This run uses the IHP SG13G2 PDK with a modified .lib file. The gates' delay, capacitance and power values were changed, so the results differ from those of the original IHP SG13G2. The other PDK files (.lef, .gds, wire RC) are unchanged.

File: config.mk
export PLATFORM = ihp-sg13g2
export DESIGN_NAME = tantra_readout
export DESIGN_NICKNAME = d
export VERILOG_FILES = /design/src/rtl/tantra_readout.sv
export SDC_FILE = /design/constraint.sdc
export NUM_CORES = 1
export LEC_CHECK = 0
export ABC_CLOCK_PERIOD_IN_PS = 4700
export BUFFER_PORTS_ARGS = -buffer_cell sg13g2_buf_2
export CORE_MARGIN = 20
export CORE_UTILIZATION = 40
export CTS_BUF_LIST = sg13g2_buf_16
export CTS_CLUSTER_SIZE = 7
export DETAILED_ROUTE_END_ITERATION = 7
export LIB_FILES = /design/modified/sg13g2_stdcell_typ_1p20V_25C.lib
export PLACE_DENSITY = 0.64
export SLEW_MARGIN = 40
export SYNTH_ARGS = -nofsm -noshare
export SYNTH_HDL_FRONTEND = slang
export SYNTH_SLANG_ARGS = --single-unit
File: constraint.sdc
create_clock -name clk -period 4.7 [get_ports clk]
set_clock_uncertainty 0.15 [all_clocks]
set_input_delay 0.47 -clock clk [delete_from_list [all_inputs] [get_ports clk]]
set_output_delay 0.47 -clock clk [all_outputs]
set_load 0.1 [all_outputs]
File: src/rtl/tantra_readout.sv
// tantra_readout: spike-count readout stage for the Tantra recursive SNN core.
// On start it opens a counting window and counts spikes per neuron, stopping
// each counter at all-ones. It then finds the winner with an argmax that
// examines one neuron per cycle. The result is presented on a valid/ready
// handshake with status {saturated, no_spike, aborted, converged}.
// Optional feature macro: TANTRA_READOUT_EARLY_STOP_EN. When it is defined,
// the window closes early once converged_in has been high for 4 consecutive
// counting cycles.
module tantra_readout #(
   parameter int NUM_NEURONS   = 8,
   parameter int COUNT_WIDTH   = 8,
   parameter int WINDOW_CYCLES = 64,
   parameter int IDX_W         = $clog2(NUM_NEURONS)
) (
   input  logic                               clk,
   input  logic                               rst_n,
   input  logic                               start,
   input  logic [NUM_NEURONS-1:0]             spikes_in,
   input  logic                               converged_in,
   input  logic                               loop_detected_in,
   output logic                               busy,
   output logic                               result_valid,
   input  logic                               result_ready,
   output logic [IDX_W-1:0]                   winner_idx,
   output logic [COUNT_WIDTH-1:0]             winner_count,
   output logic [3:0]                         status,
   output logic [NUM_NEURONS*COUNT_WIDTH-1:0] spike_counts
);

   typedef enum logic [1:0] {
      ST_IDLE   = 2'd0,
      ST_COUNT  = 2'd1,
      ST_ARGMAX = 2'd2,
      ST_HOLD   = 2'd3
   } state_t;

   localparam int                     CW_TOT   = NUM_NEURONS * COUNT_WIDTH;
   localparam logic [15:0]            WIN_LAST = 16'(WINDOW_CYCLES - 1);
   localparam logic [IDX_W-1:0]       IDX_LAST = IDX_W'(NUM_NEURONS - 1);
   localparam logic [COUNT_WIDTH-1:0] CNT_MAX  = {COUNT_WIDTH{1'b1}};
   localparam logic [COUNT_WIDTH-1:0] CNT_ZERO = {COUNT_WIDTH{1'b0}};

   state_t                   state_q,    state_d;
   logic [CW_TOT-1:0]        cnt_q,      cnt_d;
   logic [15:0]              win_q,      win_d;
   logic [IDX_W-1:0]         aidx_q,     aidx_d;
   logic [IDX_W-1:0]         best_idx_q, best_idx_d;
   logic [COUNT_WIDTH-1:0]   best_cnt_q, best_cnt_d;
   logic                     sat_q,      sat_d;
   logic                     abort_q,    abort_d;
   logic                     conv_q,     conv_d;
   logic                     busy_q,     busy_d;
   logic                     valid_q,    valid_d;
   logic [IDX_W-1:0]         widx_q,     widx_d;
   logic [COUNT_WIDTH-1:0]   wcnt_q,     wcnt_d;
   logic [3:0]               status_q,   status_d;
`ifdef TANTRA_READOUT_EARLY_STOP_EN
   logic [1:0]               conv_run_q, conv_run_d;
`endif
   logic                     close_s;
   logic [COUNT_WIDTH-1:0]   cur_s;

   // Next-state logic for the window/argmax/hold sequencer and its datapath
   always_comb begin
      state_d    = state_q;
      cnt_d      = cnt_q;
      win_d      = win_q;
      aidx_d     = aidx_q;
      best_idx_d = best_idx_q;
      best_cnt_d = best_cnt_q;
      sat_d      = sat_q;
      abort_d    = abort_q;
      conv_d     = conv_q;
      busy_d     = busy_q;
      valid_d    = valid_q;
      widx_d     = widx_q;
      wcnt_d     = wcnt_q;
      status_d   = status_q;
`ifdef TANTRA_READOUT_EARLY_STOP_EN
      conv_run_d = conv_run_q;
`endif
      close_s    = 1'b0;
      cur_s      = CNT_ZERO;

      case (state_q)
         ST_IDLE: begin
            if (start) begin
               state_d    = ST_COUNT;
               cnt_d      = {CW_TOT{1'b0}};
               win_d      = 16'd0;
               aidx_d     = {IDX_W{1'b0}};
               best_idx_d = {IDX_W{1'b0}};
               best_cnt_d = CNT_ZERO;
               sat_d      = 1'b0;
               abort_d    = 1'b0;
               conv_d     = 1'b0;
               busy_d     = 1'b1;
               valid_d    = 1'b0;
               widx_d     = {IDX_W{1'b0}};
               wcnt_d     = CNT_ZERO;
               status_d   = 4'b0000;
`ifdef TANTRA_READOUT_EARLY_STOP_EN
               conv_run_d = 2'd0;
`endif
            end else begin
               state_d = ST_IDLE;
            end
         end

         ST_COUNT: begin
            for (int n = 0; n < NUM_NEURONS; n++) begin
               if (spikes_in[n]) begin
                  if (cnt_q[n*COUNT_WIDTH +: COUNT_WIDTH] == CNT_MAX) begin
                     // counter pinned at all-ones; the lost spike is flagged
                     sat_d = 1'b1;
                  end else begin
                     cnt_d[n*COUNT_WIDTH +: COUNT_WIDTH] =
                        cnt_q[n*COUNT_WIDTH +: COUNT_WIDTH] + COUNT_WIDTH'(1);
                  end
               end else begin
                  cnt_d[n*COUNT_WIDTH +: COUNT_WIDTH] = cnt_q[n*COUNT_WIDTH +: COUNT_WIDTH];
               end
            end
            win_d   = win_q + 16'd1;
            conv_d  = conv_q | converged_in;
            abort_d = abort_q | loop_detected_in;
`ifdef TANTRA_READOUT_EARLY_STOP_EN
            // conv_run_q counts earlier consecutive converged cycles; 3 means this is the 4th
            close_s    = converged_in & (conv_run_q == 2'd3);
            conv_run_d = converged_in ? (conv_run_q + 2'd1) : 2'd0;
`endif
            close_s = close_s | (win_q == WIN_LAST) | loop_detected_in;
            if (close_s) begin
               state_d    = ST_ARGMAX;
               aidx_d     = {IDX_W{1'b0}};
               best_idx_d = {IDX_W{1'b0}};
               best_cnt_d = CNT_ZERO;
            end else begin
               state_d = ST_COUNT;
            end
         end

         ST_ARGMAX: begin
            cur_s = cnt_q[aidx_q*COUNT_WIDTH +: COUNT_WIDTH];
            // strictly greater keeps the lowest index on ties
            if (cur_s > best_cnt_q) begin
               best_cnt_d = cur_s;
               best_idx_d = aidx_q;
            end else begin
               best_cnt_d = best_cnt_q;
               best_idx_d = best_idx_q;
            end
            if (aidx_q == IDX_LAST) begin
               state_d = ST_HOLD;
            end else begin
               aidx_d = aidx_q + IDX_W'(1);
            end
         end

         ST_HOLD: begin
            if (!valid_q) begin
               // first HOLD cycle: publish the argmax result
               valid_d  = 1'b1;
               widx_d   = best_idx_q;
               wcnt_d   = best_cnt_q;
               status_d = {sat_q, (best_cnt_q == CNT_ZERO), abort_q, conv_q};
            end else if (result_ready) begin
               valid_d = 1'b0;
               busy_d  = 1'b0;
               state_d = ST_IDLE;
            end else begin
               state_d = ST_HOLD;
            end
         end

         default: begin
            state_d = ST_IDLE;
            busy_d  = 1'b0;
            valid_d = 1'b0;
         end
      endcase
   end

   // State and output registers, cleared by the synchronous active-low reset
   always_ff @(posedge clk) begin
      if (!rst_n) begin
         state_q    <= ST_IDLE;
         cnt_q      <= {CW_TOT{1'b0}};
         win_q      <= 16'd0;
         aidx_q     <= {IDX_W{1'b0}};
         best_idx_q <= {IDX_W{1'b0}};
         best_cnt_q <= CNT_ZERO;
         sat_q      <= 1'b0;
         abort_q    <= 1'b0;
         conv_q     <= 1'b0;
         busy_q     <= 1'b0;
         valid_q    <= 1'b0;
         widx_q     <= {IDX_W{1'b0}};
         wcnt_q     <= CNT_ZERO;
         status_q   <= 4'b0000;
`ifdef TANTRA_READOUT_EARLY_STOP_EN
         conv_run_q <= 2'd0;
`endif
      end else begin
         state_q    <= state_d;
         cnt_q      <= cnt_d;
         win_q      <= win_d;
         aidx_q     <= aidx_d;
         best_idx_q <= best_idx_d;
         best_cnt_q <= best_cnt_d;
         sat_q      <= sat_d;
         abort_q    <= abort_d;
         conv_q     <= conv_d;
         busy_q     <= busy_d;
         valid_q    <= valid_d;
         widx_q     <= widx_d;
         wcnt_q     <= wcnt_d;
         status_q   <= status_d;
`ifdef TANTRA_READOUT_EARLY_STOP_EN
         conv_run_q <= conv_run_d;
`endif
      end
   end

   assign busy         = busy_q;
   assign result_valid = valid_q;
   assign winner_idx   = widx_q;
   assign winner_count = wcnt_q;
   assign status       = status_q;
   assign spike_counts = cnt_q;

endmodule

File: ihp-sg13g2_excerpts/config.mk
# Some lines of ihp-sg13g2/config.mk
# A value set with ?= is a default, which the design's own settings replace.
export DONT_USE_CELLS += \
sg13g2_lgcp_1 \
sg13g2_sighold \
sg13g2_slgcp_1 \
sg13g2_dfrbp_2
export MIN_ROUTING_LAYER    ?= Metal2
export MAX_ROUTING_LAYER    ?= Metal5
File: ihp-sg13g2_excerpts/tech.lef
# Some lines of ihp-sg13g2/lef/sg13g2_tech.lef
LAYER Metal1
  TYPE ROUTING ;
  DIRECTION HORIZONTAL ;
  PITCH 0.42 ;
  WIDTH 0.16 ;
END Metal1
LAYER Metal2
  TYPE ROUTING ;
  DIRECTION VERTICAL ;
  PITCH 0.48 ;
  WIDTH 0.20 ;
END Metal2
LAYER Metal3
  TYPE ROUTING ;
  DIRECTION HORIZONTAL ;
  PITCH 0.42 ;
  WIDTH 0.20 ;
END Metal3
LAYER Metal4
  TYPE ROUTING ;
  DIRECTION VERTICAL ;
  PITCH 0.48 ;
  WIDTH 0.20 ;
END Metal4
LAYER Metal5
  TYPE ROUTING ;
  DIRECTION HORIZONTAL ;
  PITCH 0.42 ;
  WIDTH 0.20 ;
END Metal5
# Some lines of ihp-sg13g2/lef/sg13g2_stdcell.lef
SITE CoreSite
  CLASS CORE ;
  SIZE 0.48 BY 3.78 ;
END CoreSite
File: ihp-sg13g2_excerpts/setRC.tcl
# Some lines of ihp-sg13g2/setRC.tcl
# kohm/um and pF/um, for estimates until the routed wires are extracted.
set_layer_rc -layer Metal2 -resistance 2.53519E-03 -capacitance 1.69121E-04
set_layer_rc -layer Metal3 -resistance 1.54329E-03 -capacitance 1.82832E-04
set_layer_rc -layer Metal4 -resistance 6.31424E-04 -capacitance 1.66454E-04
set_layer_rc -layer Metal5 -resistance 6.84051E-04 -capacitance 8.57431E-05
set_wire_rc -signal -resistance 2.07259E-03 -capacitance 1.73072E-04
set_wire_rc -clock -resistance 2.48603E-03 -capacitance 1.44812E-04
File: ihp-sg13g2_excerpts/modified/cells.lib
/* Modified .lib (not the original IHP SG13G2 values) */
/* Excerpt of the modified library that the flow read. Cells: for some kinds of gate, the type with
   the most instances after synthesis (run 1). It also covers part of the worst setup path after
   layout (run 1). Some of that path's arcs have their delay table, with only the index points near
   the path's slews and loads. Where several tables fit an arc's edges, the slowest sets its delay;
   tables that set no delay on this path are left out. Further tables are examples, with their first
   few index points only. Other cells, attributes and tables are omitted. */
/* /design/modified/sg13g2_stdcell_typ_1p20V_25C.lib (modified) */
library (sg13g2_stdcell_typ_1p20V_25C) {
  delay_model : table_lookup;
  capacitive_load_unit (1,pf);
  leakage_power_unit : "1pW";
  time_unit : "1ns";
  voltage_unit : "1V";
  nom_voltage : 1.2;
  power_lut_template (POWER_7x7ds1) {
    variable_1 : input_transition_time;
    variable_2 : total_output_net_capacitance;
  }
  lu_table_template (TIMING_DELAY_7x7ds1) {
    variable_1 : input_net_transition;
    variable_2 : total_output_net_capacitance;
  }
  power_lut_template (passive_POWER_7x1ds1) {
    variable_1 : input_transition_time;
  }
  cell (sg13g2_a21oi_1) {
    area : 9.072;
    cell_leakage_power : 41.2117;
    pin (Y) {
      direction : "output";
      function : "!((A1*A2)+B1)";
    }
    pin (A1) {
      direction : "input";
      capacitance : 0.00259197;
      rise_capacitance : 0.00256789;
      fall_capacitance : 0.00261605;
    }
    pin (A2) {
      direction : "input";
      capacitance : 0.00262256;
      rise_capacitance : 0.00266241;
      fall_capacitance : 0.00258272;
    }
    pin (B1) {
      direction : "input";
      capacitance : 0.00247533;
      rise_capacitance : 0.00253597;
      fall_capacitance : 0.0024147;
    }
  }
  cell (sg13g2_a21oi_2) {
    area : 14.5152;
    pin (Y) {
      direction : "output";
      function : "!((A1*A2)+B1)";
      timing () {
        related_pin : "A1";
        timing_sense : negative_unate;
        timing_type : combinational;
        cell_rise (TIMING_DELAY_7x7ds1) {
          index_1 ("0.0186, 0.0966");
          index_2 ("0.001, 0.0468, 0.078");
          values ( \
            "0.0461043, 0.192802, 0.290522", \
            "0.0726817, 0.227764, 0.325982" \
          );
        }
      }
    }
    pin (A1) {
      direction : "input";
      capacitance : 0.00499921;
      rise_capacitance : 0.00495197;
      fall_capacitance : 0.00504645;
    }
    pin (A2) {
      direction : "input";
      capacitance : 0.00522904;
      rise_capacitance : 0.00530737;
      fall_capacitance : 0.00515071;
    }
    pin (B1) {
      direction : "input";
      capacitance : 0.00485049;
      rise_capacitance : 0.00497222;
      fall_capacitance : 0.00472876;
    }
  }
  cell (sg13g2_and2_1) {
    area : 9.072;
    cell_leakage_power : 61.9245;
    pin (X) {
      direction : "output";
      function : "(A*B)";
      timing () {
        related_pin : "A";
        timing_sense : positive_unate;
        timing_type : combinational;
        cell_rise (TIMING_DELAY_7x7ds1) {
          index_1 ("0.0186, 0.0966");
          index_2 ("0.001, 0.0234, 0.039");
          values ( \
            "0.0596677, 0.121574, 0.160907", \
            "0.0886385, 0.151421, 0.190685" \
          );
        }
      }
    }
    pin (A) {
      direction : "input";
      capacitance : 0.00289852;
      rise_capacitance : 0.00290058;
      fall_capacitance : 0.00289644;
    }
    pin (B) {
      direction : "input";
      capacitance : 0.00289118;
      rise_capacitance : 0.00295203;
      fall_capacitance : 0.00283032;
    }
  }
  cell (sg13g2_buf_1) {
    area : 7.2576;
    cell_leakage_power : 49.6426;
    pin (X) {
      direction : "output";
      function : "A";
      timing () {
        related_pin : "A";
        timing_sense : positive_unate;
        timing_type : combinational;
        cell_rise (TIMING_DELAY_7x7ds1) {
          index_1 ("0.0966, 0.174, 0.3294");
          index_2 ("0.0234, 0.039, 0.0648, 0.108, 0.18, 0.3");
          values ( \
            "0.168628, 0.217949, 0.2991, 0.435077, 0.661249, 1.03841", \
            "0.19298, 0.242208, 0.323495, 0.459291, 0.685805, 1.0625", \
            "0.229056, 0.27819, 0.359111, 0.494747, 0.721042, 1.09809" \
          );
        }
      }
    }
    pin (A) {
      direction : "input";
      capacitance : 0.00255763;
      rise_capacitance : 0.00259078;
      fall_capacitance : 0.00252448;
    }
  }
  cell (sg13g2_dfrbpq_1) {
    area : 48.9888;
    cell_leakage_power : 178.681;
    pin (Q) {
      direction : "output";
      function : "IQ";
      timing () {
        related_pin : "CLK";
        timing_sense : non_unate;
        timing_type : rising_edge;
        cell_rise (TIMING_DELAY_7x7ds1) {
          index_1 ("0.0186, 0.0966");
          index_2 ("0.0234, 0.039");
          values ( \
            "0.214909, 0.256926", \
            "0.251911, 0.29404" \
          );
        }
      }
    }
    pin (CLK) {
      direction : "input";
      capacitance : 0.00271429;
      rise_capacitance : 0.00290996;
      fall_capacitance : 0.002486;
      internal_power () {
        rise_power (passive_POWER_7x1ds1) {
          index_1 ("0.0186, 0.0966");
          values ( \
            "0.0122619, 0.0118332" \
          );
        }
      }
    }
    pin (D) {
      direction : "input";
      capacitance : 0.00139123;
      rise_capacitance : 0.00138134;
      fall_capacitance : 0.00140113;
    }
    pin (RESET_B) {
      direction : "input";
      capacitance : 0.00498493;
      rise_capacitance : 0.00499466;
      fall_capacitance : 0.00497681;
    }
    ff (IQ,IQN) {
      clear : "RESET_B'";
      clocked_on : "CLK";
      next_state : "D";
    }
  }
  cell (sg13g2_inv_1) {
    area : 5.4432;
    cell_leakage_power : 24.5712;
    pin (Y) {
      direction : "output";
      function : "!(A)";
      timing () {
        related_pin : "A";
        timing_sense : negative_unate;
        timing_type : combinational;
        cell_rise (TIMING_DELAY_7x7ds1) {
          index_1 ("0.0186, 0.0966");
          index_2 ("0.001, 0.0234");
          values ( \
            "0.0170687, 0.0704644", \
            "0.0330617, 0.105725" \
          );
        }
      }
    }
    pin (A) {
      direction : "input";
      capacitance : 0.00335492;
      rise_capacitance : 0.00341546;
      fall_capacitance : 0.00329438;
    }
  }
  cell (sg13g2_mux4_1) {
    area : 38.1024;
    cell_leakage_power : 209.239;
    pin (X) {
      direction : "output";
      function : "(A0*(!S0*!S1))+(A1*(S0*!S1))+(A2*(!S0*S1))+(A3*(S0*S1))";
      timing () {
        related_pin : "S0";
        timing_sense : negative_unate;
        timing_type : combinational;
        when : "(A2 * !A3 * S1)";
        cell_fall (TIMING_DELAY_7x7ds1) {
          index_1 ("0.174, 0.3294, 0.6408, 1.263");
          index_2 ("0.001, 0.0234, 0.039");
          values ( \
            "0.275266, 0.360824, 0.403114", \
            "0.314659, 0.400014, 0.442132", \
            "0.373511, 0.459151, 0.501129", \
            "0.458967, 0.545176, 0.587525" \
          );
        }
      }
      internal_power () {
        related_pin : "S1";
        rise_power (POWER_7x7ds1) {
          index_1 ("0.0186, 0.0966, 0.174");
          index_2 ("0.001, 0.0234");
          values ( \
            "0.00818012, 0.00850924", \
            "0.00850286, 0.0089015", \
            "0.008802, 0.00910351" \
          );
        }
      }
    }
    pin (A0) {
      direction : "input";
      capacitance : 0.00353365;
      rise_capacitance : 0.00358887;
      fall_capacitance : 0.00347843;
    }
    pin (A1) {
      direction : "input";
      capacitance : 0.00350487;
      rise_capacitance : 0.0035567;
      fall_capacitance : 0.00345305;
    }
    pin (A2) {
      direction : "input";
      capacitance : 0.00353193;
      rise_capacitance : 0.00358496;
      fall_capacitance : 0.00347891;
    }
    pin (A3) {
      direction : "input";
      capacitance : 0.00361037;
      rise_capacitance : 0.00366191;
      fall_capacitance : 0.00355882;
    }
    pin (S0) {
      direction : "input";
      capacitance : 0.010476;
      rise_capacitance : 0.0124849;
      fall_capacitance : 0.00846696;
    }
    pin (S1) {
      direction : "input";
      capacitance : 0.00637292;
      rise_capacitance : 0.00644309;
      fall_capacitance : 0.00630276;
    }
  }
  cell (sg13g2_nand2_1) {
    area : 7.2576;
    cell_leakage_power : 56.8719;
    pin (Y) {
      direction : "output";
      function : "!(A*B)";
    }
    pin (A) {
      direction : "input";
      capacitance : 0.00363627;
      rise_capacitance : 0.00368883;
      fall_capacitance : 0.00358372;
    }
    pin (B) {
      direction : "input";
      capacitance : 0.00375243;
      rise_capacitance : 0.003901;
      fall_capacitance : 0.00360385;
    }
  }
  cell (sg13g2_nand4_1) {
    area : 10.8864;
    pin (Y) {
      direction : "output";
      function : "!(A*B*C*D)";
      timing () {
        related_pin : "D";
        timing_sense : negative_unate;
        timing_type : combinational;
        cell_rise (TIMING_DELAY_7x7ds1) {
          index_1 ("0.0186, 0.0966");
          index_2 ("0.001, 0.0234");
          values ( \
            "0.0228985, 0.0670777", \
            "0.0452776, 0.0964512" \
          );
        }
      }
    }
    pin (A) {
      direction : "input";
      capacitance : 0.0036175;
      rise_capacitance : 0.00365711;
      fall_capacitance : 0.00357787;
    }
    pin (B) {
      direction : "input";
      capacitance : 0.00379303;
      rise_capacitance : 0.00391479;
      fall_capacitance : 0.00367125;
    }
    pin (C) {
      direction : "input";
      capacitance : 0.00381663;
      rise_capacitance : 0.00395441;
      fall_capacitance : 0.00367885;
    }
    pin (D) {
      direction : "input";
      capacitance : 0.00377917;
      rise_capacitance : 0.0039328;
      fall_capacitance : 0.00362555;
    }
  }
  cell (sg13g2_nor2_1) {
    area : 7.2576;
    cell_leakage_power : 53.071;
    pin (Y) {
      direction : "output";
      function : "!(A+B)";
      internal_power () {
        related_pin : "B";
        rise_power (POWER_7x7ds1) {
          index_1 ("0.0186, 0.0966, 0.174");
          index_2 ("0.001, 0.0234, 0.039");
          values ( \
            "0.00234026, 0.00277798, 0.00278061", \
            "0.00225287, 0.00251261, 0.00254983", \
            "0.00241431, 0.00248944, 0.00250939" \
          );
        }
      }
    }
    pin (A) {
      direction : "input";
      capacitance : 0.0026758;
      rise_capacitance : 0.00265072;
      fall_capacitance : 0.00270088;
    }
    pin (B) {
      direction : "input";
      capacitance : 0.00256877;
      rise_capacitance : 0.00263364;
      fall_capacitance : 0.0025039;
    }
  }
  cell (sg13g2_nor4_1) {
    area : 10.8864;
    pin (Y) {
      direction : "output";
      function : "!(A+B+C+D)";
      timing () {
        related_pin : "D";
        timing_sense : negative_unate;
        timing_type : combinational;
        cell_fall (TIMING_DELAY_7x7ds1) {
          index_1 ("0.0186, 0.0966");
          index_2 ("0.001, 0.0234");
          values ( \
            "0.0178172, 0.0537138", \
            "0.0358, 0.0864731" \
          );
        }
      }
    }
    pin (A) {
      direction : "input";
      capacitance : 0.00262834;
      rise_capacitance : 0.00259811;
      fall_capacitance : 0.00265856;
    }
    pin (B) {
      direction : "input";
      capacitance : 0.00264264;
      rise_capacitance : 0.00263461;
      fall_capacitance : 0.00265067;
    }
    pin (C) {
      direction : "input";
      capacitance : 0.00261565;
      rise_capacitance : 0.00262783;
      fall_capacitance : 0.00260346;
    }
    pin (D) {
      direction : "input";
      capacitance : 0.00249268;
      rise_capacitance : 0.00257352;
      fall_capacitance : 0.00241184;
    }
  }
  cell (sg13g2_o21ai_1) {
    area : 9.072;
    cell_leakage_power : 54.4552;
    pin (Y) {
      direction : "output";
      function : "!((A1+A2)*B1)";
      timing () {
        related_pin : "A1";
        timing_sense : negative_unate;
        timing_type : combinational;
        cell_rise (TIMING_DELAY_7x7ds1) {
          index_1 ("0.0186, 0.0966, 0.174");
          index_2 ("0.001, 0.0234");
          values ( \
            "0.0427786, 0.143121", \
            "0.0610229, 0.16386", \
            "0.0728858, 0.18161" \
          );
        }
      }
    }
    pin (A1) {
      direction : "input";
      capacitance : 0.00357384;
      rise_capacitance : 0.00367203;
      fall_capacitance : 0.00347566;
    }
    pin (A2) {
      direction : "input";
      capacitance : 0.00354104;
      rise_capacitance : 0.00373919;
      fall_capacitance : 0.00334288;
    }
    pin (B1) {
      direction : "input";
      capacitance : 0.00340221;
      rise_capacitance : 0.0034976;
      fall_capacitance : 0.00330682;
    }
  }
  cell (sg13g2_or2_1) {
    area : 9.072;
    cell_leakage_power : 57.4475;
    pin (X) {
      direction : "output";
      function : "(A+B)";
    }
    pin (A) {
      direction : "input";
      capacitance : 0.002765;
      rise_capacitance : 0.00275442;
      fall_capacitance : 0.00277557;
    }
    pin (B) {
      direction : "input";
      capacitance : 0.00257277;
      rise_capacitance : 0.00263084;
      fall_capacitance : 0.0025147;
    }
  }
  cell (sg13g2_or2_2) {
    area : 10.8864;
    pin (X) {
      direction : "output";
      function : "(A+B)";
      timing () {
        related_pin : "B";
        timing_sense : positive_unate;
        timing_type : combinational;
        cell_fall (TIMING_DELAY_7x7ds1) {
          index_1 ("0.0186, 0.0966");
          index_2 ("0.001, 0.0468");
          values ( \
            "0.121081, 0.20435", \
            "0.157473, 0.241002" \
          );
        }
      }
    }
    pin (A) {
      direction : "input";
      capacitance : 0.00275082;
      rise_capacitance : 0.00273769;
      fall_capacitance : 0.00276396;
    }
    pin (B) {
      direction : "input";
      capacitance : 0.00255767;
      rise_capacitance : 0.00261635;
      fall_capacitance : 0.00249897;
    }
  }
  cell (sg13g2_tiehi) {
    area : 7.2576;
    cell_leakage_power : 25.5491;
    pin (L_HI) {
      direction : "output";
      function : "1";
    }
  }
  cell (sg13g2_xor2_1) {
    area : 14.5152;
    cell_leakage_power : 103.498;
    pin (X) {
      direction : "output";
      function : "(A^B)";
      timing () {
        related_pin : "A";
        timing_sense : non_unate;
        timing_type : combinational;
        cell_rise (TIMING_DELAY_7x7ds1) {
          index_1 ("0.0186, 0.0966, 0.174");
          index_2 ("0.001, 0.0234, 0.039");
          values ( \
            "0.0505045, 0.163974, 0.241688", \
            "0.0751121, 0.19244, 0.270407", \
            "0.090171, 0.216402, 0.295022" \
          );
        }
      }
    }
    pin (A) {
      direction : "input";
      capacitance : 0.00517074;
      rise_capacitance : 0.00523229;
      fall_capacitance : 0.00510919;
    }
    pin (B) {
      direction : "input";
      capacitance : 0.00462205;
      rise_capacitance : 0.00469509;
      fall_capacitance : 0.00454901;
    }
  }
}
(results with the modified .lib)
; Use of the excerpt's cells after synthesis (run 1)
[synth_cell_usage]
columns = lib_cell, count, area_um2
row1 = dfrbpq_1, 116, 5682.7
row2 = nor2_1, 102, 740.3
row3 = nand2_1, 63, 457.2
row4 = a21oi_1, 60, 544.3
row5 = inv_1, 38, 206.8
row6 = o21ai_1, 34, 308.4
row7 = buf_1, 32, 232.2
row8 = nand4_1, 22, 239.5
row9 = xor2_1, 21, 304.8
row10 = mux4_1, 16, 609.6
row11 = and2_1, 9, 81.6
row12 = nor4_1, 6, 65.3
row13 = or2_1, 5, 45.4
row14 = a21oi_2, 1, 14.5
row15 = or2_2, 1, 10.9
row16 = tiehi, 1, 7.3
row17 = other types (21), 180, 2180.4
row18 = total, 707, 11731.4

; Cell delays on the worst setup path of the routed design (run 1)
; Loads are pin plus wire capacitance. Wire resistance can move a delay away from a plain table lookup.
[layout_path_start]
path_kind = register to register
launch_clock_arrival_ns = 0.3441
[layout_path_arcs]
columns = lib_cell, arc, edge_in_out, wire_delay_in_ns, input_transition_ns, output_load_pF, cell_delay_ns
row1 = dfrbpq_1, CLK -> Q, rise -> rise, 0.0000, 0.0225, 0.0320, 0.2398
row2 = buf_1, A -> X, rise -> rise, 0.0003, 0.1312, 0.1156, 0.4676
row3 = mux4_1, S0 -> X, rise -> fall, 0.0008, 0.5332, 0.0045, 0.3664
row4 = mux2_2, A0 -> X, fall -> fall, 0.0000, 0.0566, 0.0157, 0.1715
row5 = or2_2, B -> X, fall -> fall, 0.0002, 0.0574, 0.0130, 0.1610
row6 = nand4_1, D -> Y, fall -> rise, 0.0002, 0.0494, 0.0029, 0.0357
row7 = nor4_1, D -> Y, rise -> fall, 0.0000, 0.0280, 0.0078, 0.0313
row8 = or4_1, A -> X, fall -> fall, 0.0001, 0.0402, 0.0070, 0.2297
row9 = a21oi_2, A1 -> Y, fall -> rise, 0.0001, 0.0561, 0.0154, 0.1061
row10 = buf_1, A -> X, rise -> rise, 0.0001, 0.0975, 0.0354, 0.2064
row11 = a21o_1, A2 -> X, rise -> rise, 0.0002, 0.1692, 0.0037, 0.1613
[layout_capture]
arrival_ns = 2.5229
t_required_ns = 4.7760
path_slack_ns = 2.2531

(results with the modified .lib)
==> run_results.csv, run 1 <==
group,metric,value,unit
detailed_routing,totalWireLength,25400,um
clocking,cts_max_level,5,
clocking,clk_latency,0.34,ns
floorplanning,coreArea,0.0284,sq mm
worst_setup_path,crit_required,4.78,ns
placement,port_buffers,94,
sta,min_period_over_period,52.1,%
worst_setup_path,worstSetupPathType,"register to register",
floorplanning,tap-cell-count,0,
sta,rsz0062_at_grt,"no",
global_route,grt_pass1_wl,39500,um
worst_setup_path,crit_buf_inv,2,
sta,hold_violations,0,
global_route,track_usage,7.79,%
placement,dp_hpwl,19500,um
detailed_routing,wl_per_cell,26.3,um
yosys,synth_mux_area_share,6.87,%
clocking,cts_buffers,49,
sta,setup_violations,0,
yosys,ys_seq_area_share,48.4,%
worst_setup_path,r2r-start,"aidx_q[0]$_SDFFE_PN0P_",
yosys,synth_top_area_share,48.4,%
yosys,synth_xor_area_share,5.07,%
worst_setup_path,path_depth,10,
yosys,yosysWarnings,1,
global_route,grt-ovfl-total,0,
global_route,grt_pass1_vias,5700,
worst_setup_path,cp_cell_sequence,"buf_1, mux4_1, mux2_2, or2_2, nand4_1, nor4_1, or4_1, a21oi_2, buf_1, a21o_1",
detailed_routing,ant_nets,0,
clocking,ctsResizeCount,0,
floorplanning,ios,95,
worst_setup_path,slowest_delay,0.47,ns
floorplanning,fp.dieH,211,um
layout,final_cell_mix,"dfrbpq_1 (116), tiehi (116), nor2_1 (102)",
job,cap_violations,0,
worst_setup_path,critPathMostFrequentCell,"buf_1",
yosys,synthSimpleGateAreaFrac,22.5,%
sta,tightest_slew,0.533,ns
sta,drv_fanout,1,
layout,syn2layout_area_growth,31.6,%
floorplanning,dieArea,0.0446,sq mm
worst_setup_path,timing.rr.end,"best_idx_q[2]$_SDFFE_PN0P_",
layout,stdcell_area,0.0154,sq mm
sta,slew_viol_final,0,
layout,final_nets,971,
detailed_routing,vias,5572,
detailed_routing,drc,0,
layout,n_antenna_cell,0,
floorplanning,initial_core_util,41.3,%
power_and_ir_drop,ir_worst_vdd,14600,uV
yosys,synth.distinct_cells,37,
yosys,yosysTopAreaCell,"dfrbpq_1",
worst_setup_path,critPathCaptureType,"register",
worst_setup_path,cp-startpoint,"aidx_q[0]$_SDFFE_PN0P_",
worst_setup_path,cp-start-kind,"register",
placement,gp_congestion,0.488,
outcome,status,"finished, violations left",
yosys,syn_avg_cell_area,16.6,sq um
worst_setup_path,crit_family,"buffers and inverters",
worst_setup_path,r2r_cells,10,
floorplanning,die_w,211,um
yosys,synth_cells,707,
yosys,synthFlopType,"dfrbpq_1",
worst_setup_path,crit_end,"best_idx_q[2]$_SDFFE_PN0P_",
clocking,holdBufCountCts,0,
power_and_ir_drop,p_total,3.90,mW
layout,drive_above_1_share,16.0,%
clocking,cts_setup_buffers,0,
worst_setup_path,crit_fanout,8,
sta,tns,0,ns
sta,max_freq,0.409,GHz
floorplanning,rows,44,
power_and_ir_drop,leakage,403,nW
yosys,syn_area,0.0117,sq mm
sta,max_slew_margin,78.7,%
worst_setup_path,r2r_slack,2.25,ns
worst_hold_path,hold_depth,2,
clocking,clock_path_buffers,3,
placement,placed_area,0.0132,sq mm
worst_hold_path,hp-class,"register to register",
global_route,grt_max_degree,17,
yosys,synth_comb_area_leader,"simple AND/OR/NAND/NOR gates",
detailed_routing,routed_via_density,5.76,
worst_setup_path,cp.arrival,2.52,ns
worst_setup_path,cp_slowest_cell,"buf_1",
yosys,yosys-top-cells-area,"dfrbpq_1 (48%), nor2_1 (6.3%), mux4_1 (5.2%), a21oi_1 (4.6%), nand2_1 (3.9%)",
clocking,cts_root_buffer,"buf_16",
sta,fin_crit,2.45,ns
detailed_routing,drtIter0Drc,268,
detailed_routing,dr.pass1.iters,4,
clocking,cts_sinks,116,
clocking,clkTransAtPathRegs,0.02,ns
yosys,ys_ff_latch,116,
outcome,violations,"fanout limit",
power_and_ir_drop,power_density,253,mW/mm^2
layout,num-fill-cells,1584,
yosys,synth-compound-area-share,10.8,%
global_route,antenna_found_initial,0,
clocking,cts_tree,"built",
[synthesized netlist by cell type, types with 2 or more instances]
cell      count
o21ai_1      34
buf_8         6
and2_1        9
xor2_1       21
mux2_2        8
or4_1         3
nor3_1       30
or2_1         5
nand2b_1      8
nand2_1      63
a21oi_1      60
nand3b_1      9
a21o_1       15
nand4_1      22
buf_16        2
a221oi_1      4
nand3_1      44
mux4_1       16
mux2_1        2
nor2_1      102
a22oi_1      14
xnor2_1      20
nor2b_1       7
nor4_1        6
buf_4         2
buf_1        32
dfrbpq_1    116
inv_1        38
[flip-flops by register name (all words and copies together), names as in the netlist, 3 cells and up]
signal / count
aidx_q: 3
best_cnt_q: 8
best_idx_q: 3
spike_counts: 64
status: 4
win_q: 16
winner_count: 8
winner_idx: 3
[cell type report]
class                   count  area [sq um]  area share (%)
flip-flops and latches    116          5680            36.8
clock buffers              49          2220            14.4
inverters                  40           225            1.46
tie cells                 116           842            5.45
multi-input cells         507          5310            34.4
repair buffers            127          1090            7.07
clock inverters            12          65.3           0.423
[worst min-delay path: cells and delay by family (launching register included)]
family / cells / cell delay, ns
DFF: 1 / 0.17
and+or+nand+nor: 1 / 0.02
AOI/OAI and AO/OA: 1 / 0.05
[power breakdown]
group | switching, mW | internal (mW)
logic | 0.102 | 0.0460
registers | 0.00955 | 1.50
clock network | 0.516 | 1.73
total | 0.628 | 3.27
[stage by stage]
step | setup slack, ns | std cells | util [%] | hold WS [ns]
finish | 2.25 | 967 | 54.3 | 0.124
floorplan | 2.75 | 822 | - | 0.0986
CTS | 2.26 | 967 | 54.3 | 0.124
global placement | 2.32 | 906 | 46.3 | 0.113
global route | 2.11 | 967 | 54.3 | 0.140
detailed placement | 2.28 | 906 | 46.3 | 0.114
[cell families after synthesis]
kind of cell | Yosys count
xor+xnor | 41
flops | 116
compound gates | 128
buf+inv | 83
mux | 26
other cells | 1
simple gates | 312
[per-layer routing]
layer | track usage (%) | wire, um | vias to the layer above
Metal2 | 19.7 | 13600 | 2495
Metal4 | 0.0496 | 932 | 0
Metal1 | - | - | 2958
Metal5 | 0 | 0 | -
Metal3 | 12.2 | 10900 | 119
[how the worst min path moves through the flow]
stage / to / slack, ns / startpoint
final: abort_q$_SDFFE_PN0P_ / 0.12 / abort_q$_SDFFE_PN0P_
after global placement: abort_q$_SDFFE_PN0P_ / 0.11 / abort_q$_SDFFE_PN0P_
after global routing: conv_q$_SDFFE_PN0P_ / 0.14 / conv_q$_SDFFE_PN0P_
after floorplan: abort_q$_SDFFE_PN0P_ / 0.1 / abort_q$_SDFFE_PN0P_
after CTS: abort_q$_SDFFE_PN0P_ / 0.12 / abort_q$_SDFFE_PN0P_
after detailed placement: abort_q$_SDFFE_PN0P_ / 0.11 / abort_q$_SDFFE_PN0P_
Power figures use the tool's default switching activity.
==> run 2: changes to the inputs <==
- ABC_CLOCK_PERIOD_IN_PS: 4700 -> 2100
- PLACE_DENSITY: 0.64 -> 0.66
- clock period: 4.7 -> 2.1 ns (I/O delays scaled with it)
(results with the modified .lib)
==> run_results.csv, run 2 (synthesis results as in run 1) <==
group,metric,value,unit
worst_setup_path,r2r_slack,0.12,ns
clocking,cts_root_buffer,"buf_16",
detailed_routing,totalWireLength,25800,um
layout,largest_reg_flops,64,
clocking,clock_path_buffers,3,
floorplanning,dieArea,0.0446,sq mm
worst_setup_path,cp_slowest_cell,"dfrbpq_1",
layout,final_nets,994,
sta,drv_fanout,1,
global_route,grt-ovfl-total,0,
layout,stdcell_area,0.0158,sq mm
placement,gp_congestion,0.490,
sta,hold_violations,0,
placement,dp_hpwl,19600,um
detailed_routing,wl_per_cell,26.0,um
clocking,cts_tree,"built",
sta,max_slew_margin,81.5,%
power_and_ir_drop,comb_power_share,4.0,%
global_route,track_usage,7.76,%
worst_setup_path,cp_cell_sequence,"buf_4, buf_1, mux4_1, mux2_2, inv_1, a22oi_1, nand4_1, or4_1, a21oi_2, buf_2, a21o_1",
sta,tns,0,ns
clocking,cts_max_level,5,
global_route,grt_max_degree,17,
global_route,grt_pass1_wl,39300,um
worst_setup_path,cp.arrival,2.06,ns
power_and_ir_drop,p_sw_share,16.3,%
placement,dpl.cell_count,918,
power_and_ir_drop,p_total,8.78,mW
worst_setup_path,crit_required,2.18,ns
floorplanning,fp.dieH,211,um
worst_setup_path,slowest_delay,0.22,ns
worst_setup_path,crit_end,"best_cnt_q[0]$_SDFFE_PN0P_",
detailed_routing,drtIter0Drc,339,
sta,min_period_over_period,94.5,%
detailed_routing,metal2Wirelength,14400,um
clocking,clkTransAtPathRegs,0.02,ns
worst_setup_path,worstSetupPathType,"register to register",
worst_setup_path,r2r-start,"aidx_q[0]$_SDFFE_PN0P_",
placement,port_buffers,94,
sta,rsz0062_at_grt,"no",
outcome,violations,"fanout limit",
power_and_ir_drop,sequentialPowerShare,38.5,%
detailed_routing,ant_nets,0,
detailed_routing,wl_metal4,767,um
layout,drive_above_1_share,16.2,%
worst_setup_path,cp-startpoint,"aidx_q[0]$_SDFFE_PN0P_",
sta,setup_violations,0,
global_route,antenna_found_initial,0,
floorplanning,rows,44,
power_and_ir_drop,p_int,7.34,mW
sta,tightest_slew,0.463,ns
worst_setup_path,crit_fanout,8,
placement,placed_area,0.0133,sq mm
floorplanning,die_w,211,um
clocking,clk_latency,0.34,ns
layout,num-fill-cells,1555,
layout,fin_util,55.4,%
detailed_routing,dr.pass1.iters,4,
worst_setup_path,cp-start-kind,"register",
clocking,cts_setup_buffers,0,
layout,syn2layout_area_growth,34.3,%
power_and_ir_drop,leakage,397,nW
detailed_routing,routed_via_density,5.72,
worst_hold_path,hp-class,"input port to register",
layout,n_antenna_cell,0,
sta,max_freq,0.504,GHz
detailed_routing,wl_metal3,10600,um
layout,stdcell_count,990,
power_and_ir_drop,pwr-share-clk,57.5,%
power_and_ir_drop,ir_worst_vdd,7470,uV
detailed_routing,drc,0,
worst_setup_path,critPathCaptureType,"register",
floorplanning,tap-cell-count,0,
power_and_ir_drop,power_density,557,mW/mm^2
detailed_routing,vias,5660,
sta,fin_crit,1.98,ns
global_route,grt_pass1_vias,5570,
clocking,cts_buffers,49,
layout,final_cell_mix,"dfrbpq_1 (116), tiehi (116), nor2_1 (102)",
clocking,cts_sinks,116,
outcome,status,"finished, violations left",
sta,slew_viol_final,0,
power_and_ir_drop,p_switching,1.43,mW
floorplanning,initial_core_util,41.3,%
floorplanning,ios,95,
worst_setup_path,r2r_cells,11,
job,cap_violations,0,
worst_setup_path,timing.rr.end,"best_cnt_q[0]$_SDFFE_PN0P_",
floorplanning,coreArea,0.0284,sq mm
-- run 2: area by class of cell --
class,count,area [sq um],share of cell area [%]
Multi-Input combinational cell,507,5310,33.7
Inverter,40,225,1.43
Sequential cell,116,5680,36.1
Clock buffer,49,2220,14.1
Clock inverter,12,65.3,0.415
Tie cell,116,842,5.34
Timing Repair Buffer,150,1400,8.90
-- run 2: repair_timing --
item / CTS / global route
hold buffers: 11 / 0
endpoints found under the hold margin: 28 / 0
setup endpoints to repair: 0 / 4
resized for setup: 0 / 1
-- run 2: stage by stage --
stage                     setup WS, ns  hold slack (ns)
after floorplan                  0.152           0.0986
after global placement           0.153            0.109
after detailed placement         0.103            0.110
after CTS                       0.0974           0.0302
after global routing            0.0271           0.0604
final                            0.116           0.0500
-- run 2: power by group through the flow --
stage | sequential (mW) | combinational [mW] | clock (mW)
after floorplan | 3.43 | 0.240 | 0
after global placement | 3.40 | 0.335 | 0
after detailed placement | 3.40 | 0.336 | 0
after CTS | 3.38 | 0.352 | 5.07
after global routing | 3.38 | 0.390 | 5.20
final | 3.38 | 0.355 | 5.04
-- run 2: worst min path at each step --
stage	from	end	slack [ns]	depth (start not counted)
2_1_floorplan	abort_q$_SDFFE_PN0P_	abort_q$_SDFFE_PN0P_	0.1	2
3_3_place_gp	abort_q$_SDFFE_PN0P_	abort_q$_SDFFE_PN0P_	0.11	2
3_5_place_dp	abort_q$_SDFFE_PN0P_	abort_q$_SDFFE_PN0P_	0.11	2
4_1_cts	spikes_in[4]	spike_counts[34]$_SDFFE_PN0P_	0.03	6
5_1_grt	spikes_in[4]	spike_counts[34]$_SDFFE_PN0P_	0.06	6
6_report	spikes_in[4]	spike_counts[34]$_SDFFE_PN0P_	0.05	6
-- run 2: critical path: cells and delay by family, from the launching register on --
family | cells | cell delay, ns
compound gates | 3 | 0.41
buf+inv | 4 | 0.51
flops | 1 | 0.22
mux | 2 | 0.26
simple gates | 2 | 0.32
-- run 2: per-layer routing --
| metal | share of wire [%] | vias up | GRT usage [%] |
|---|---|---|---|
| Metal4 | 3.0 | 6 | 0 |
| Metal2 | 56 | 2538 | 20.3 |
| Metal5 | 0.27 | - | 0 |
| Metal3 | 41 | 121 | 11.7 |
| Metal1 | - | 2995 | - |
==> run 3: changes to the inputs <==
- ABC_AREA: not set -> 1
- HOLD_SLACK_MARGIN: not set -> 0.12
(results with the modified .lib)
==> run_results.csv, run 3 <==
group,metric,value,unit
outcome,status,"finished, violations left",
outcome,violations,"fanout limit",
yosys,syn_area,0.0122,sq mm
power_and_ir_drop,p_int,7.74,mW
worst_setup_path,worstSetupPathType,"register to register",
detailed_routing,ant_nets,0,
yosys,synthSimpleGateAreaFrac,33.9,%
yosys,ys_seq_area_share,46.5,%
detailed_routing,drtIter0Drc,302,
sta,slew_viol_final,0,
yosys,yosysTopAreaCell,"dfrbpq_1",
worst_setup_path,r2r_slack,0.23,ns
clocking,clock_path_buffers,3,
yosys,yosysWarnings,1,
clocking,cts_buffers,49,
yosys,synth.distinct_cells,27,
yosys,syn_avg_cell_area,13.9,sq um
worst_hold_path,hp-start,"spike_counts[60]$_SDFFE_PN0P_",
yosys,synth_top_area_share,46.5,%
global_route,grt-ovfl-total,0,
worst_hold_path,whs_endpoint,"spike_counts[60]$_SDFFE_PN0P_",
yosys,synth_mux_area_share,0,%
worst_setup_path,cp_slowest_cell,"dfrbpq_1",
layout,drive_above_1_share,17.4,%
worst_setup_path,cp_cell_sequence,"inv_4, buf_1, buf_1, nand3_1, nor2b_1, nor2_2, nor2_1, nor2_2, nand2_2, nor2_2, nor2b_2, nor2b_2, nor2b_1, nor2b_2, nor2b_2, nor2_2, buf_2, nand2_1, nor2b_2, nor2_2",
global_route,antenna_found_initial,0,
power_and_ir_drop,p_sw_share,21.9,%
clocking,clkTransAtPathRegs,0.02,ns
yosys,synth_xor_area_share,0,%
sta,tightest_slew,0.336,ns
yosys,synthFlopType,"dfrbpq_1",
clocking,clk_latency,0.35,ns
detailed_routing,dr.pass1.iters,4,
yosys,synth-compound-area-share,9.53,%
yosys,yosys-top-cells-area,"dfrbpq_1 (46%), nor2_1 (10%), inv_1 (5.6%), nand2_1 (5.5%), nor3_1 (4.6%)",
placement,port_buffers,94,
placement,gp_congestion,0.516,
floorplanning,dieArea,0.0462,sq mm
layout,stdcell_count,1181,
yosys,synth_top_cells_by_count,"nor2_1 (175), inv_1 (126), dfrbpq_1 (116)",
placement,dp_hpwl,22200,um
worst_setup_path,crit_fanout,8,
floorplanning,rows,45,
layout,n_antenna_cell,0,
floorplanning,coreArea,0.0297,sq mm
worst_setup_path,r2r_cells,20,
power_and_ir_drop,pwr-share-clk,50.8,%
detailed_routing,vias,6419,
sta,rsz0062_at_grt,"no",
layout,largest_reg_flops,64,
clocking,cts_sinks,116,
layout,final_common_cell,"nor2_1",
worst_setup_path,slowest_delay,0.25,ns
floorplanning,die_w,215,um
sta,max_slew_margin,86.6,%
worst_setup_path,cp-start-kind,"register",
power_and_ir_drop,comb_power_share,13.7,%
placement,dpl.cell_count,1104,
sta,min_period_over_period,89.2,%
job,cap_violations,0,
power_and_ir_drop,power_density,608,mW/mm^2
yosys,ys_ff_latch,116,
power_and_ir_drop,sequentialPowerShare,35.5,%
yosys,synth_comb_area_leader,"simple AND/OR/NAND/NOR gates",
yosys,synth_cells,881,
global_route,grt_pass1_vias,6336,
clocking,cts_max_level,5,
detailed_routing,drc,0,
power_and_ir_drop,p_switching,2.18,mW
detailed_routing,routed_via_density,5.44,
global_route,track_usage,8.32,%
layout,syn2layout_area_growth,33.3,%
sta,drv_fanout,1,
worst_setup_path,crit_required,2.18,ns
layout,final_nets,1185,
sta,hold_violations,0,
worst_hold_path,hp-class,"register to register",
global_route,grt_pass1_wl,43100,um
power_and_ir_drop,leakage,414,nW
clocking,cts_tree,"built",
clocking,cts_root_buffer,"buf_16",
worst_setup_path,critPathCaptureType,"register",
floorplanning,tap-cell-count,0,
worst_setup_path,timing.rr.end,"best_idx_q[1]$_SDFFE_PN0P_",
floorplanning,initial_core_util,41.2,%
sta,setup_violations,0,
detailed_routing,totalWireLength,28100,um
sta,max_freq,0.534,GHz
worst_setup_path,cp.arrival,1.96,ns
sta,holdWs,0.123,ns
floorplanning,ios,95,
sta,fin_crit,1.87,ns
floorplanning,fp.dieH,215,um
worst_hold_path,hold_depth,2,
worst_setup_path,r2r-start,"aidx_q[1]$_SDFFE_PN0P_",
power_and_ir_drop,ir_worst_vdd,22900,uV
global_route,grt_max_degree,17,
layout,final_cell_mix,"nor2_1 (175), inv_1 (138), dfrbpq_1 (116), tiehi (116), buf_2 (96)",
yosys,yosysMostFrequentCell,"nor2_1",
detailed_routing,wl_per_cell,23.8,um
sta,tns,0,ns
==> run 3: cell types whose count changed after synthesis, moves of 16 or more <==
cell     delta
mux4_1     -16
nand2_1    +29
nor3_1     +32
nor2_1     +73
nor2b_1    +33
a22oi_1    +21
inv_1      +88
xor2_1     -21
nor2_2     +22
xnor2_1    -20
a21oi_1    -21
==> run 3: worst max-delay path by stage <==
stage	startpoint	endpoint	depth (start not counted)
after floorplan	spike_counts[10]$_SDFFE_PN0P_	best_idx_q[1]$_SDFFE_PN0P_	19
after global placement	aidx_q[1]$_SDFFE_PN0P_	best_idx_q[0]$_SDFFE_PN0P_	20
after detailed placement	aidx_q[0]$_SDFFE_PN0P_	best_idx_q[0]$_SDFFE_PN0P_	21
after CTS	aidx_q[1]$_SDFFE_PN0P_	best_idx_q[0]$_SDFFE_PN0P_	20
after global routing	aidx_q[1]$_SDFFE_PN0P_	best_idx_q[1]$_SDFFE_PN0P_	20
final	aidx_q[1]$_SDFFE_PN0P_	best_idx_q[1]$_SDFFE_PN0P_	20
==> run 3: metrics by stage <==
stage                     total power, mW  worst slack [ns]  cell area, sq um  utilization [%]
after CTS                            9.94             0.262             16300             54.9
after global routing                 10.2             0.120             16300             54.9
after detailed placement             4.87             0.267             13800             46.3
after global placement               4.85             0.329             13800             46.3
final                                9.92             0.227             16300             54.9
after floorplan                      4.65             0.547             13100                -
==> run 3: logic make-up after synthesis <==
kind of cell | after synthesis
other | 1
DFF | 116
buffers and inverters | 162
AOI/OAI and AO/OA | 118
and+or+nand+nor | 484
==> run 3: cell type report <==
class | count | area [sq um]
sequential | 116 | 5680
clock inverter | 12 | 65.3
tie | 116 | 842
inverter | 128 | 708
clock buffer | 49 | 2220
timing repair buffer | 158 | 1470
multi-input combinational | 602 | 5310
fill | 1740 | 13400
==> run 3: critical path: cells and delay by family (launching register included) <==
| family | cells | cell delay, ns |
|---|---|---|
| buffers and inverters | 4 | 0.63 |
| DFF | 1 | 0.25 |
| and+or+nand+nor | 16 | 0.71 |
==> run 3: what timing repair did <==
item / CTS / global route
endpoints found under the hold margin: 54 / 0
resized for setup: 0 / 0
hold buffers: 16 / 0
setup buffers: 0 / 0
==> run 3: routing by layer <==
metal | up-vias | GRT usage [%] | routed length (um) | share of wire, %
Metal2 | 2856 | 20.5 | 14800 | 53
Metal5 | - | 0 | 24 | 0.085
Metal3 | 139 | 13.5 | 12500 | 45
Metal1 | 3419 | - | - | -
Metal4 | 5 | 0 | 733 | 2.6
==> run 3: power groups by stage <==
stage	Combinational, mW	Sequential, mW	Clock, mW
final	1.36	3.52	5.04
after global routing	1.50	3.53	5.20
after CTS	1.36	3.52	5.07
after detailed placement	1.32	3.54	0
after global placement	1.31	3.54	0
after floorplan	0.934	3.71	0
